### src/rtl/mips_timer.sv
// mips_timer: memory-mapped countdown timer with one-shot/auto-reload modes and maskable irq.
// Ports:
//   clk      system clock, rising edge
//   reset_n  asynchronous active-low reset
//   addr     byte address from bridge, only addr[3:2] decoded (0 CTRL, 1 PRESET, 2 COUNT, 3 none)
//   we       write strobe, already range/byteen-qualified by the bridge
//   wd       write data
//   rd       combinational read data
//   irq      CTRL.IM & irq_flag
module mips_timer #(
    parameter int COUNT_W = 32
) (
    input  logic        clk,
    input  logic        reset_n,
    input  logic [31:0] addr,
    input  logic        we,
    input  logic [31:0] wd,
    output logic [31:0] rd,
    output logic        irq
);
    localparam logic [1:0] IDLE = 2'd0;
    localparam logic [1:0] CNT  = 2'd1;
    localparam logic [1:0] INT  = 2'd2;

    logic [3:0]         ctrl_q, ctrl_d;
    logic [COUNT_W-1:0] preset_q, preset_d;
    logic [COUNT_W-1:0] count_q, count_d;
    logic               flag_q, flag_d;
    logic [1:0]         state_q, state_d;
    logic               wr_ctrl, wr_pre, en, reload;
    logic               unused_addr;

    assign unused_addr = ^{addr[31:4], addr[1:0]};
    assign wr_ctrl = we && addr[3:2] == 2'd0;
    assign wr_pre  = we && addr[3:2] == 2'd1;
    assign en      = ctrl_q[0];
    assign reload  = ctrl_q[2:1] == 2'b01;

    always_comb begin
        ctrl_d   = ctrl_q;
        preset_d = preset_q;
        count_d  = count_q;
        state_d  = state_q;
        // one-shot flag is sticky; auto-reload flag lasts only the cycle after INT
        flag_d   = (state_q == INT) ? 1'b1 : (reload ? 1'b0 : flag_q);
        case (state_q)
            IDLE: if (en) begin
                count_d = preset_q;
                state_d = CNT;
            end
            CNT: if (!en) state_d = IDLE;
            else if (count_q > COUNT_W'(1)) count_d = count_q - COUNT_W'(1);
            else begin
                count_d = '0;
                state_d = INT;
            end
            INT: if (reload) begin
                count_d = preset_q;
                state_d = CNT;
            end else begin
                ctrl_d[0] = 1'b0;
                state_d   = IDLE;
            end
            default: state_d = IDLE;
        endcase
        // CPU writes override whatever the FSM decided for CTRL and the flag
        if (wr_ctrl) begin
            ctrl_d = wd[3:0];
            flag_d = 1'b0;
        end
        if (wr_pre) preset_d = wd[COUNT_W-1:0];
    end

    always_ff @(posedge clk or negedge reset_n) begin
        if (!reset_n) begin
            ctrl_q   <= '0;
            preset_q <= '0;
            count_q  <= '0;
            flag_q   <= 1'b0;
            state_q  <= IDLE;
        end else begin
            ctrl_q   <= ctrl_d;
            preset_q <= preset_d;
            count_q  <= count_d;
            flag_q   <= flag_d;
            state_q  <= state_d;
        end
    end

    assign rd  = (addr[3:2] == 2'd0) ? {28'd0, ctrl_q} :
                 (addr[3:2] == 2'd1) ? 32'(preset_q) :
                 (addr[3:2] == 2'd2) ? 32'(count_q) : 32'd0;
    assign irq = ctrl_q[3] & flag_q;
endmodule

### config.mk
export PLATFORM = asap7
export DESIGN_NAME = mips_timer
export DESIGN_NICKNAME = d
export VERILOG_FILES = /design/src/rtl/mips_timer.sv
export SDC_FILE = /design/constraint.sdc
export NUM_CORES = 1
export LEC_CHECK = 0
export ABC_AREA = 1
export ABC_CLOCK_PERIOD_IN_PS = 560
export BUFFER_PORTS_ARGS = -buffer_cell BUFx2_ASAP7_75t_R
export CORE_MARGIN = 1.5
export CORE_UTILIZATION = 55
export CORNER = WC
export DETAILED_ROUTE_END_ITERATION = 12
export PLACE_DENSITY = 0.8
export SYNTH_ARGS = -nofsm -noshare
export SYNTH_HDL_FRONTEND = slang
export SYNTH_SLANG_ARGS = --single-unit
### constraint.sdc
# times in ps, capacitances in fF
create_clock -name clk -period 560 [get_ports clk]
set_input_delay 112 -clock clk [delete_from_list [all_inputs] [get_ports clk]]
set_output_delay 112 -clock clk [all_outputs]
set_load 1 [all_outputs]
==> impl_results.md, run 1 <==
* Final setup violation count at 0
* Minimum clock period after layout at 484 ps
* I/O pins at 100
* M4 routed WL at 150 um
* Final count of hold timing violations at 0
* WP data required at 624 ps
* Min Hold Slack at 41.1 ps
* Input/output buffers at 69
* Leakage at 709 nW
* Fill cell count at 752
* Rows at 42
* Mapped cell area at 73.1 um^2
* Htree depth at 3
* Net count, final at 768
* Net Sw Frac at 43.9%
* Tightest Pin Transition at 186 ps
* Setup repair bufs after CTS at 0
* MaxCap Viol Count at 0
* Die height at 14.5 um
* Seq cells post-synth at 71
* CTS Buffer Depth at 2
* Die width at 14.5 um
* Proportion of layout cells with a drive suffix above 1 at 21.2%
* First drt pass iteration count at 2
* Wire length of the first global-routing pass at 2300 um
* Final Max Tran Viols at 0
* M3 WL at 673 um
* Clk Latency, worst-skew pair at 95 ps
* Crit-path max FO at 22
* R2R depth at 8
* Ant diodes at 0
* Die footprint at 211 um^2
* Largest net degree at the start of global routing at 65
* DP Area at 82.3 um^2
* Fmax at 2.07 GHz
* Area taken by multi-input logic gates at 40.3 um^2
* Period utilization at 86.4%
* Area delta synth->final at 15.1%
* Hold Path Class: in -> async
* Critical Setup Path Class: reg -> reg
* Clock Pin Slew Worst Setup and Hold Paths at 35 ps
* Layout Cell Area excl Fill at 84.1 um^2
* Outcome: finished, final reports clean
* CTS Hold Bufs at 0
* DPL Wire Length at 1040 um
* Slew HR at 41.8%
* Placeable Area at 130 um^2
* Most common cell after layout, fill and taps aside: NOR2x1
* Post-synthesis sequential area ratio at 36.8%
* DR vias/cell at 6.57
* Cells after synthesis at 565
* # clock sinks at 71
* Top cell family by delay on the critical path: simple AND/OR/NAND/NOR gates
* CP Cell Sequence: NAND2x2 -> NOR2x2 -> NAND2x2 -> NOR2x2 -> AOI21x1 -> BUFx6f -> OAI21x1 -> AOI21x1
* # resized after CTS at 0
* Setup TNS at 0 ps
* Routed wire length per instance at 1.76 um
* Worst Setup EP: count_q[24]$_DFFE_PN0P_
* Net switching power at 0.244 mW
* Syn avg cell area at 0.129 um^2
* Initial drt markers at 133
* Reg-to-reg endpoint: count_q[24]$_DFFE_PN0P_
* R2R Setup Slk at 76 ps
* Startpoint types: flop
* Total gr overflow at 0
* Synth cell types at 26
* CTS root buf: BUFx4
* Register area at 26.9 um^2
* Initial Util at 56.0%
* Antenna-violating nets left at 0
* Crit-path slowest cell: DFFASRHQNx1
* Most frequent cells in the layout: 112 x NOR2x1, 78 x INVx1, 72 x BUFx2
* Vias in the first global route at 4885
* GPL Wtd Cong at 0.552
* Grt M2 use at 18.9%
* Final routed DRC violation total at 0
* Gr busiest metal: M2
* R2r startpoint: count_q[8]$_DFFE_PN0P_
* Total power at 0.556 mW
* RSZ-0062 raised after global routing: false
* Arr. time, crit path at 548 ps
* Max incr delay on CP at 135 ps
* Critical Path End Type: flop
* PwrDens at 6610 mW/mm^2
* Cell depth of the worst setup path at 8
* Final wirelength at 1390 um
* Power share of the sequential group at 36.6%
* CTS tree: built
* Setup crit start: count_q[8]$_DFFE_PN0P_
* Grt M4 use at 2.77%
* Total track usage at 8.39%
* Clock Skew at 6.09 ps
* Worst vdd ir at 2310 uV
* Comb power frac at 48.4%
* M3 Resource Use GR at 16.5%
* Vias at 5187
* YS warnings at 1
* CTS buffer count at 9
* WL M2 at 515 um
* Clock Power Share at 15.0%
* WP buf/inv at 1
* Int Power at 0.311 mW
-- power by group through the flow --
stage               clock (mW)  combinational (mW)  sequential [mW]
global route            0.0885               0.285            0.207
finish                  0.0835               0.269            0.204
floorplan                    0               0.235            0.203
CTS                     0.0846               0.270            0.204
global placement             0               0.265            0.206
detailed placement           0               0.269            0.207
-- layout make-up --
class	count	share of cell area, %
flip-flops and latches	71	32.0
inverters	80	4.19
repair buffers	79	7.17
multi-input cells	389	47.9
well taps	84	2.91
tie cells	71	3.69
clock inverters	4	0.381
clock buffers	12	1.75
-- flip-flops by register name, summed over array words and instances (netlist names) --
signal	cells
count_q	32
preset_q	32
ctrl_q	4
state_q	2
flag_q	1
-- kinds of logic (layout without fill, tap and decap cells) --
logic type / after synthesis / in the layout / synth area share [%]
flops: 71 / 71 / 36.8
compound gates: 167 / 167 / 25.8
other cells: 1 / 71 / 0.0599
simple gates: 208 / 208 / 26.3
xor+xnor: 14 / 14 / 3.07
buf+inv: 104 / 175 / 7.94
-- metal layers --
layer,vias to the layer above,share of wire (%)
M1,2021,-
M2,2810,37
M3,303,48
M4,53,11
M5,0,3.8
M6,0,0
M7,-,0
-- per-stage QoR --
stage / instances / setup WS [ps] / util [%]
after floorplan: 635 / 139 / -
after detailed placement: 774 / 78.6 / 63.1
final: 790 / 75.9 / 64.5
after CTS: 790 / 76.3 / 64.5
after global placement: 774 / 83.6 / 63.1
after global routing: 790 / 59.2 / 64.5
-- cells in the mapped netlist (all sizes together) --
| master | count | area [um^2] |
|---|---|---|
| NAND2 | 75 | 6.91 |
| OA21 | 24 | 2.45 |
| AOI22 | 10 | 1.46 |
| AO22 | 29 | 3.81 |
| OAI21 | 26 | 3.03 |
| AND4 | 1 | 0.102 |
| AOI21 | 37 | 4.32 |
| NOR2 | 119 | 10.8 |
| INV | 80 | 3.53 |
| AND2 | 2 | 0.175 |
| AND3 | 7 | 0.612 |
| OR3 | 1 | 0.0875 |
| NAND3 | 2 | 0.321 |
| NOR3 | 1 | 0.160 |
| DFFASRHQN | 71 | 26.9 |
| XOR2 | 14 | 2.25 |
| AO21 | 37 | 3.24 |
| TIEHI | 1 | 0.0437 |
| BUF | 24 | 2.27 |
| AO221 | 4 | 0.583 |
-- worst min-delay path by stage --
stage	from	to	slack [ps]	cells after the start
floorplan	reset_n	count_q[0]$_DFFE_PN0P_	84	0
global placement	preset_q[31]$_DFFE_PN0P_	count_q[31]$_DFFE_PN0P_	94	1
detailed placement	preset_q[31]$_DFFE_PN0P_	count_q[31]$_DFFE_PN0P_	93	1
CTS	wd[21]	preset_q[21]$_DFFE_PN0P_	40	2
global route	wd[9]	preset_q[9]$_DFFE_PN0P_	34	2
finish	reset_n	preset_q[29]$_DFFE_PN0P_	41	1
-- worst reg2reg max path: cells and delay by family, from the launching register on --
kind,cells,stage delay [ps]
buffers and inverters,1,68
flip-flops,1,135
AND/OR/NAND/NOR,4,149
AO/OA/AOI/OAI,3,103
Note: power is estimated with default switching activity, not from simulation.
==> run 2, diff against run 1 <==
--- a/config.mk
+++ b/config.mk
@@ -12,6 +12,8 @@
 export CORE_UTILIZATION = 55
 export CORNER = WC
 export DETAILED_ROUTE_END_ITERATION = 12
+export GPL_ROUTABILITY_DRIVEN = 0
+export GPL_TIMING_DRIVEN = 0
 export PLACE_DENSITY = 0.8
 export SYNTH_ARGS = -nofsm -noshare
 export SYNTH_HDL_FRONTEND = slang
==> constraint.sdc (replaced) <==
# times in ps, capacitances in fF
create_clock -name clk -period 560 [get_ports clk]
set_input_delay 56 -clock clk [delete_from_list [all_inputs] [get_ports clk]]
set_output_delay 56 -clock clk [all_outputs]
set_load 1 [all_outputs]
==> impl_results.md, run 2 (same netlist as run 1, synthesis figures left out) <==
* Outcome: finished, final reports clean
* Startpoint types: flop
* MaxCap Viol Count at 0 (unchanged)
* # clock sinks at 71 (unchanged)
* Comb power frac at 49.3% (+0.9 points)
* Wire length of the first global-routing pass at 2500 um (+8.9%)
* I/O pins at 100 (unchanged)
* Power share of the sequential group at 36.7% (about the same)
* Final setup violation count at 0 (unchanged)
* Setup TNS at 0 ps (unchanged)
* CTS Buffer Depth at 2 (unchanged)
* Pre-CTS setup slack at 107 ps (+28.1 ps)
* Clock Power Share at 14.0% (-1.0 points)
* Net Sw Frac at 43.4% (-0.54 points)
* Final Max Tran Viols at 0 (unchanged)
* Die footprint at 211 um^2 (unchanged)
* WL M2 at 583 um (+13%)
* Initial drt markers at 100 (-25%)
* Vias at 5435 (+4.8%)
* Crit-path max FO at 8 (-64%)
* Leakage at 779 nW (+9.9%)
* Clk Latency, worst-skew pair at 91 ps (-4 ps)
* Arr. time, crit path at 524 ps (-24 ps)
* Placeable Area at 130 um^2 (unchanged)
* Uppermost routed layer: M5
* Biggest regs: count_q (32), preset_q (32), ctrl_q (4)
* CTS root buf: BUFx4
* Most common cell after layout, fill and taps aside: BUFx2
* Area delta synth->final at 20.8%
* Period utilization at 82.8% (-3.7 points)
* Final count of hold timing violations at 0 (unchanged)
* Hold Path Class: in -> reg
* CTS buffer count at 9 (unchanged)
* CTS tree: built
* Ant diodes at 0 (unchanged)
* Clock Pin Slew Worst Setup and Hold Paths at 34 ps (about the same)
* Worst vdd ir at 2390 uV (+3.5%)
* Critical Path End Type: flop
* Routed wire length per instance at 1.83 um (+4.0%)
* Final routed DRC violation total at 0 (unchanged)
* Critical Setup Path Class: reg -> reg
* Total gr overflow at 0 (unchanged)
* Proportion of layout cells with a drive suffix above 1 at 26.3% (+5.0 points)
* Setup repair bufs after CTS at 0 (unchanged)
* Htree depth at 3 (unchanged)
* Final wirelength at 1540 um (+10%)
* Post-route setup slack at 96.5 ps (+20.5 ps)
* Int Power at 0.319 mW (+2.5%)
* Fmax at 2.16 GHz (+4.4%)
* Die width at 14.5 um (unchanged)
* Tightest Pin Transition at 173 ps (-12.6 ps)
* Initial Util at 56.0% (unchanged)
* M4 routed WL at 130 um (-13%)
* First drt pass iteration count at 4 (+2)
* Minimum clock period after layout at 464 ps (-20.5 ps)
* RSZ-0062 raised after global routing: false
* Die height at 14.5 um (unchanged)
* DPL Wire Length at 1190 um (+14%)
* Net count, final at 818 (+6.5%)
* Most frequent cells in the layout: 120 x BUFx2, 112 x NOR2x1, 78 x INVx1
* Slew HR at 45.8% (+3.9 points)
* Input/output buffers at 69 (unchanged)
* M3 WL at 768 um (+14%)
* CTS Hold Bufs at 33 (+33)
* Vias in the first global route at 5086 (+4.1%)
* Clock Skew at 6.62 ps (+0.529 ps)
* Largest net degree at the start of global routing at 31 (-52%)
* DR vias/cell at 6.49 (-1.2%)
* PwrDens at 6400 mW/mm^2 (-3.2%)
* Net switching power at 0.245 mW (+0.23%)
* # resized after CTS at 0 (unchanged)
* WP data required at 620 ps (-4 ps)
* Antenna-violating nets left at 0 (unchanged)
* Rows at 42 (unchanged)
* Total track usage at 9.13% (+0.74 points)
[run 2: changes by cell type in the layout (fill, tap and decap cells not counted)]
| cell | delta |
|---|---|
| INVx3 | -2 |
| BUFx6f | -2 |
| BUFx12f | +2 |
| BUFx3 | +2 |
| INVx4 | -2 |
| BUFx16f | +1 |
| BUFx10 | +1 |
| BUFx2 | +48 |
[run 2: metrics by stage]
stage / std cells / hold WS (ps) / power [mW] / cell area, um^2 / utilization, %
2_1_floorplan: 635 / 27.8 / 0.437 / 76.1 / -
3_5_place_dp: 790 / 85.0 / 0.484 / 84.2 / 64.5
5_1_grt: 838 / 11.3 / 0.587 / 88.3 / 67.7
6_report: 838 / 17.2 / 0.565 / 88.3 / 67.7
4_1_cts: 837 / 1.09 / 0.565 / 88.2 / 67.6
3_3_place_gp: 788 / 92.0 / 0.478 / 83.6 / 64.1
[run 2: area by class of cell]
cell class,instances,area [um^2]
Buffer,24,2.27
Clock buffer,14,1.62
Fill cell,711,42.2
Inverter,80,3.53
Multi-Input combinational cell,389,40.3
Sequential cell,71,26.9
Tap cell,84,2.45
Tie cell,71,3.11
Timing Repair Buffer,105,8.05
[run 2: worst paths after layout]
kind | startpoint | end | slack, ps | cells after the start
setup / recovery | count_q[3]$_DFFE_PN0P_ | count_q[14]$_DFFE_PN0P_ | 96 | 7
hold / removal | wd[31] | preset_q[31]$_DFFE_PN0P_ | 17 | 3
setup reg to reg | count_q[3]$_DFFE_PN0P_ | count_q[14]$_DFFE_PN0P_ | 96 | 7
hold reg to reg | preset_q[31]$_DFFE_PN0P_ | count_q[31]$_DFFE_PN0P_ | 92 | 1
max in group asynchronous | reset_n | count_q[11]$_DFFE_PN0P_ | 370 | 5
min in group asynchronous | reset_n | preset_q[28]$_DFFE_PN0P_ | 24 | 3
[run 2: power groups by stage]
stage / clock [mW] / sequential [mW] / combinational, mW
finish: 0.0791 / 0.207 / 0.278
global route: 0.0829 / 0.211 / 0.293
global placement: 0 / 0.209 / 0.269
floorplan: 0 / 0.203 / 0.235
detailed placement: 0 / 0.210 / 0.274
CTS: 0.0797 / 0.207 / 0.279
[run 2: worst max-delay path, stage by stage (launching register included)]
cell         delay [ps]
DFFASRHQNx1         121
NAND2x1              54
NOR2x2               42
NAND2x2              57
NOR2x2               60
XOR2x2               65
NAND2x1              15
AOI21x1              17
[run 2: routing by layer]
layer | up-vias | track usage (%)
M1 | 2119 | -
M2 | 2946 | 21.5
M3 | 317 | 18.5
M4 | 53 | 2.00
M5 | 0 | 2.44
M6 | 0 | 0
M7 | - | 0
==> run 3, diff against run 2 <==
==> config.mk (replaced) <==
export PLATFORM = asap7
export DESIGN_NAME = mips_timer
export DESIGN_NICKNAME = d
export VERILOG_FILES = /design/src/rtl/mips_timer.sv
export SDC_FILE = /design/constraint.sdc
export NUM_CORES = 1
export LEC_CHECK = 0
export ABC_AREA = 0
export ABC_CLOCK_PERIOD_IN_PS = 450
export BUFFER_PORTS_ARGS = -buffer_cell BUFx2_ASAP7_75t_R
export CORE_MARGIN = 1.5
export CORE_UTILIZATION = 55
export CORNER = WC
export DETAILED_ROUTE_END_ITERATION = 12
export GPL_ROUTABILITY_DRIVEN = 0
export GPL_TIMING_DRIVEN = 0
export PLACE_DENSITY = 0.81
export SYNTH_ARGS = -nofsm -noshare
export SYNTH_HDL_FRONTEND = slang
export SYNTH_SLANG_ARGS = --single-unit
==> constraint.sdc (replaced) <==
# times in ps, capacitances in fF
create_clock -name clk -period 450 [get_ports clk]
set_input_delay 45 -clock clk [delete_from_list [all_inputs] [get_ports clk]]
set_output_delay 45 -clock clk [all_outputs]
set_load 1 [all_outputs]
==> impl_results.md, run 3 <==
* Setup TNS at 0 ps (unchanged)
* Seq cells post-synth at 71 (unchanged)
* Initial drt markers at 198 (+98%)
* WP buf/inv at 2 (+2)
* Worst path most repeated cell: BUFx3
* Clock Skew at 7.50 ps (+0.881 ps)
* Fill cell count at 541 (-24%)
* CTS Buffer Depth at 2 (unchanged)
* Area delta synth->final at 29.6%
* Top FF cell, synth: DFFASRHQNx1
* Gr busiest metal: M2
* Arr. time, crit path at 534 ps (+10 ps)
* Top cell family by delay on the critical path: compound AO/OA/AOI/OAI gates
* R2r startpoint: count_q[19]$_DFFE_PN0P_
* Synth top cells by count: 71 x DFFASRHQNx1, 57 x INVx1, 47 x AO21x1, 39 x NOR2x1, 39 x OAI22x1
* Non-Filler Instances at 765 (-8.7%)
* R2R depth at 7 (unchanged)
* CTS buffer count at 9 (unchanged)
* Worst Setup EP: count_q[2]$_DFFE_PN0P_
* Syn avg cell area at 0.143 um^2 (+11%)
* Async S/R FF share, synth at 100% (unchanged)
* Leakage at 817 nW (+4.9%)
* YS warnings at 1 (unchanged)
* DPL Wire Length at 1170 um (-1.2%)
* CTS tree: built
* Final setup violation count at 0 (unchanged)
* Synth cell types at 35 (+35%)
* Critical Path End Type: flop
* Net count, final at 749 (-8.4%)
* Final routed DRC violation total at 0 (unchanged)
* Total gr overflow at 0 (unchanged)
* Mapped cell area at 65.4 um^2 (-11%)
* Vias at 5717 (+5.2%)
* Critical Setup Path Class: reg -> reg
* Routed wire length per instance at 2.20 um (+20%)
* Most frequent cells in the layout: 158 x BUFx2, 71 x DFFASRHQNx1, 71 x TIEHIx1
* Grt M4 use at 3.37% (+1.4 points)
* Vias in the first global route at 5071 (-0.29%)
* PwrDens at 7900 mW/mm^2 (+23%)
* M3 Resource Use GR at 20.9% (+2.5 points)
* Post-synthesis sequential area ratio at 41.2% (+4.3 points)
* Slew HR at 64.8% (+19 points)
* Clk Latency, worst-skew pair at 94 ps (+3 ps)
* Proportion of layout cells with a drive suffix above 1 at 38.7% (+12 points)
* Cell depth of the worst setup path at 7 (unchanged)
* Clock Pin Slew Worst Setup and Hold Paths at 35 ps (about the same)
* DP Cell Count at 674 (-15%)
* Crit-path max FO at 5 (-3)
* Min Hold Slack at 3.48 ps (-13.7 ps)
* Reg-to-reg endpoint: count_q[2]$_DFFE_PN0P_
* MaxCap Viol Count at 0 (unchanged)
* Area share of the largest cell type after synthesis at 41.2% (+4.3 points)
* Final wirelength at 1680 um (+9.6%)
* Largest net degree at the start of global routing at 30 (-3.2%)
* Wire length of the first global-routing pass at 2600 um (+4.1%)
* M4 routed WL at 233 um (+79%)
* R2R Setup Slk at 2 ps (-94 ps)
* RSZ-0062 raised after global routing: true
* Grt M2 use at 23.5% (+2.1 points)
* Worst vdd ir at 4510 uV (+89%)
* Ant diodes at 0 (unchanged)
* Antenna-violating nets left at 0 (unchanged)
* Setup crit start: count_q[19]$_DFFE_PN0P_
* First drt pass iteration count at 4 (unchanged)
* CP Cell Sequence: BUFx3 -> AND4x2 -> AND4x1 -> AOI21x1 -> BUFx3 -> AO21x1 -> AO222x2
* Tightest Pin Transition at 113 ps (-60.8 ps)
* Startpoint types: flop
* Count leader, synth: DFFASRHQNx1
* Final count of hold timing violations at 0 (unchanged)
* Total track usage at 10.3% (+1.2 points)
* I/O pins at 100 (unchanged)
* Synth area leaders: DFFASRHQNx1 41%, OAI22x1 8.7%, AO21x1 6.3%, NOR2x1 5.2%, AO22x2 4.9%
* # clock sinks at 71 (unchanged)
* Area taken by multi-input logic gates at 33.1 um^2 (-18%)
* DR vias/cell at 7.47 (+15%)
* Input/output buffers at 67 (-2.9%)
* Fmax at 2.23 GHz (+3.5%)
* Biggest regs: count_q (32), preset_q (32), ctrl_q (4)
* WP data required at 537 ps (-84 ps)
* Area leader, netlist: DFFASRHQNx1
* Register area at 26.9 um^2 (unchanged)
* Cells after synthesis at 457 (-19%)
* Die width at 13.9 um (-4.3%)
* Rows at 39 (-7.1%)
* Crit-path slowest cell: DFFASRHQNx1
* Die footprint at 193 um^2 (-8.4%)
* Outcome: finished, final reports clean
* WL M2 at 574 um (-1.5%)
* Initial Util at 57.2% (+1.2 points)
* Htree depth at 3 (unchanged)
* M3 WL at 828 um (+7.8%)
* Max incr delay on CP at 98 ps (-23 ps)
* CTS root buf: BUFx4
* Period utilization at 99.5% (+17 points)
* Minimum clock period after layout at 448 ps (-15.8 ps)
* Die height at 13.9 um (-4.3%)
* Hold Path Class: in -> reg
* Final Max Tran Viols at 0 (unchanged)
* Placeable Area at 114 um^2 (-12%)
* Hold Path Depth at 3 (unchanged)
* Most common cell after layout, fill and taps aside: BUFx2
-- run 3: cell count changes after synthesis, moves of 20 or more --
cell     delta
AO22x1     -27
INVx1      -21
NOR2x1     -73
AOI21x1    -35
AO22x2     +22
OAI22x1    +39
AO32x1     +20
AND4x1     +23
NAND2x1    -60
-- run 3: worst register-to-register path, delay by kind of cell (launching register included) --
kind	cells	stage delay [ps]
compound gates	3	139
buf+inv	2	84
flops	1	98
simple gates	2	121
-- run 3: timing repair --
item / 4_1_cts / 5_1_grt
pin swaps: 2 / 5
hold buffers: 35 / 2
setup buffers: 24 / 13
gates resized for setup: 1 / 16
cloned: 0 / 1
endpoints found under the setup margin: 16 / 43
endpoints found under the hold margin: 51 / 2
-- run 3: how the worst min path moves through the flow --
stage                        from                       end  slack, ps
after CTS                  wd[21]  preset_q[21]$_DFFE_PN0P_          2
after global placement     wd[31]  preset_q[31]$_DFFE_PN0P_         81
final                      wd[29]  preset_q[29]$_DFFE_PN0P_          3
after detailed placement  reset_n   preset_q[6]$_DFFE_PN0P_         56
after floorplan           reset_n    count_q[0]$_DFFE_PN0P_         17
after global routing       wd[20]  preset_q[20]$_DFFE_PN0P_       0.02
-- run 3: per-layer routing --
| metal | share of wire (%) | vias up |
|---|---|---|
| M7 | 0 | - |
| M6 | 0 | 0 |
| M5 | 2.9 | 0 |
| M4 | 14 | 66 |
| M3 | 49 | 532 |
| M2 | 34 | 3074 |
| M1 | - | 2045 |
-- run 3: logic make-up (layout without fill, tap and decap cells) --
family | after synthesis | in the layout | share of synthesized area, %
compound gates | 170 | 170 | 31.5
flops | 71 | 71 | 41.2
xor+xnor | 1 | 1 | 0.245
simple gates | 117 | 117 | 17.4
other cells | 1 | 71 | 0.0669
buf+inv | 97 | 257 | 9.59
-- run 3: final cells by class --
type / count / area share [%]
timing repair buffer: 144 / 13.1
tap: 78 / 2.69
clock buffer: 12 / 1.74
inverter: 58 / 3.01
multi-input combinational: 288 / 39.1
sequential: 71 / 31.8
clock inverter: 4 / 0.379
buffer: 39 / 4.54
tie: 71 / 3.67
-- run 3: report_power, final --
part / leakage (nW) / internal (mW) / switching (mW)
registers: 162 / 0.185 / 0.0486
logic: 625 / 0.169 / 0.161
clock network: 30.6 / 0.0503 / 0.0538
-- run 3: stage by stage --
stage / utilization [%] / setup WS [ps] / cell area (um^2) / total power [mW]
after floorplan: - / 14.1 / 68.4 / 0.454
after global placement: 66.1 / -13.2 / 75.6 / 0.503
after detailed placement: 66.7 / -16.9 / 76.2 / 0.510
after CTS: 72.2 / 0.417 / 82.5 / 0.641
after global routing: 74.1 / -4.84 / 84.7 / 0.689
final: 74.1 / 2.31 / 84.7 / 0.669
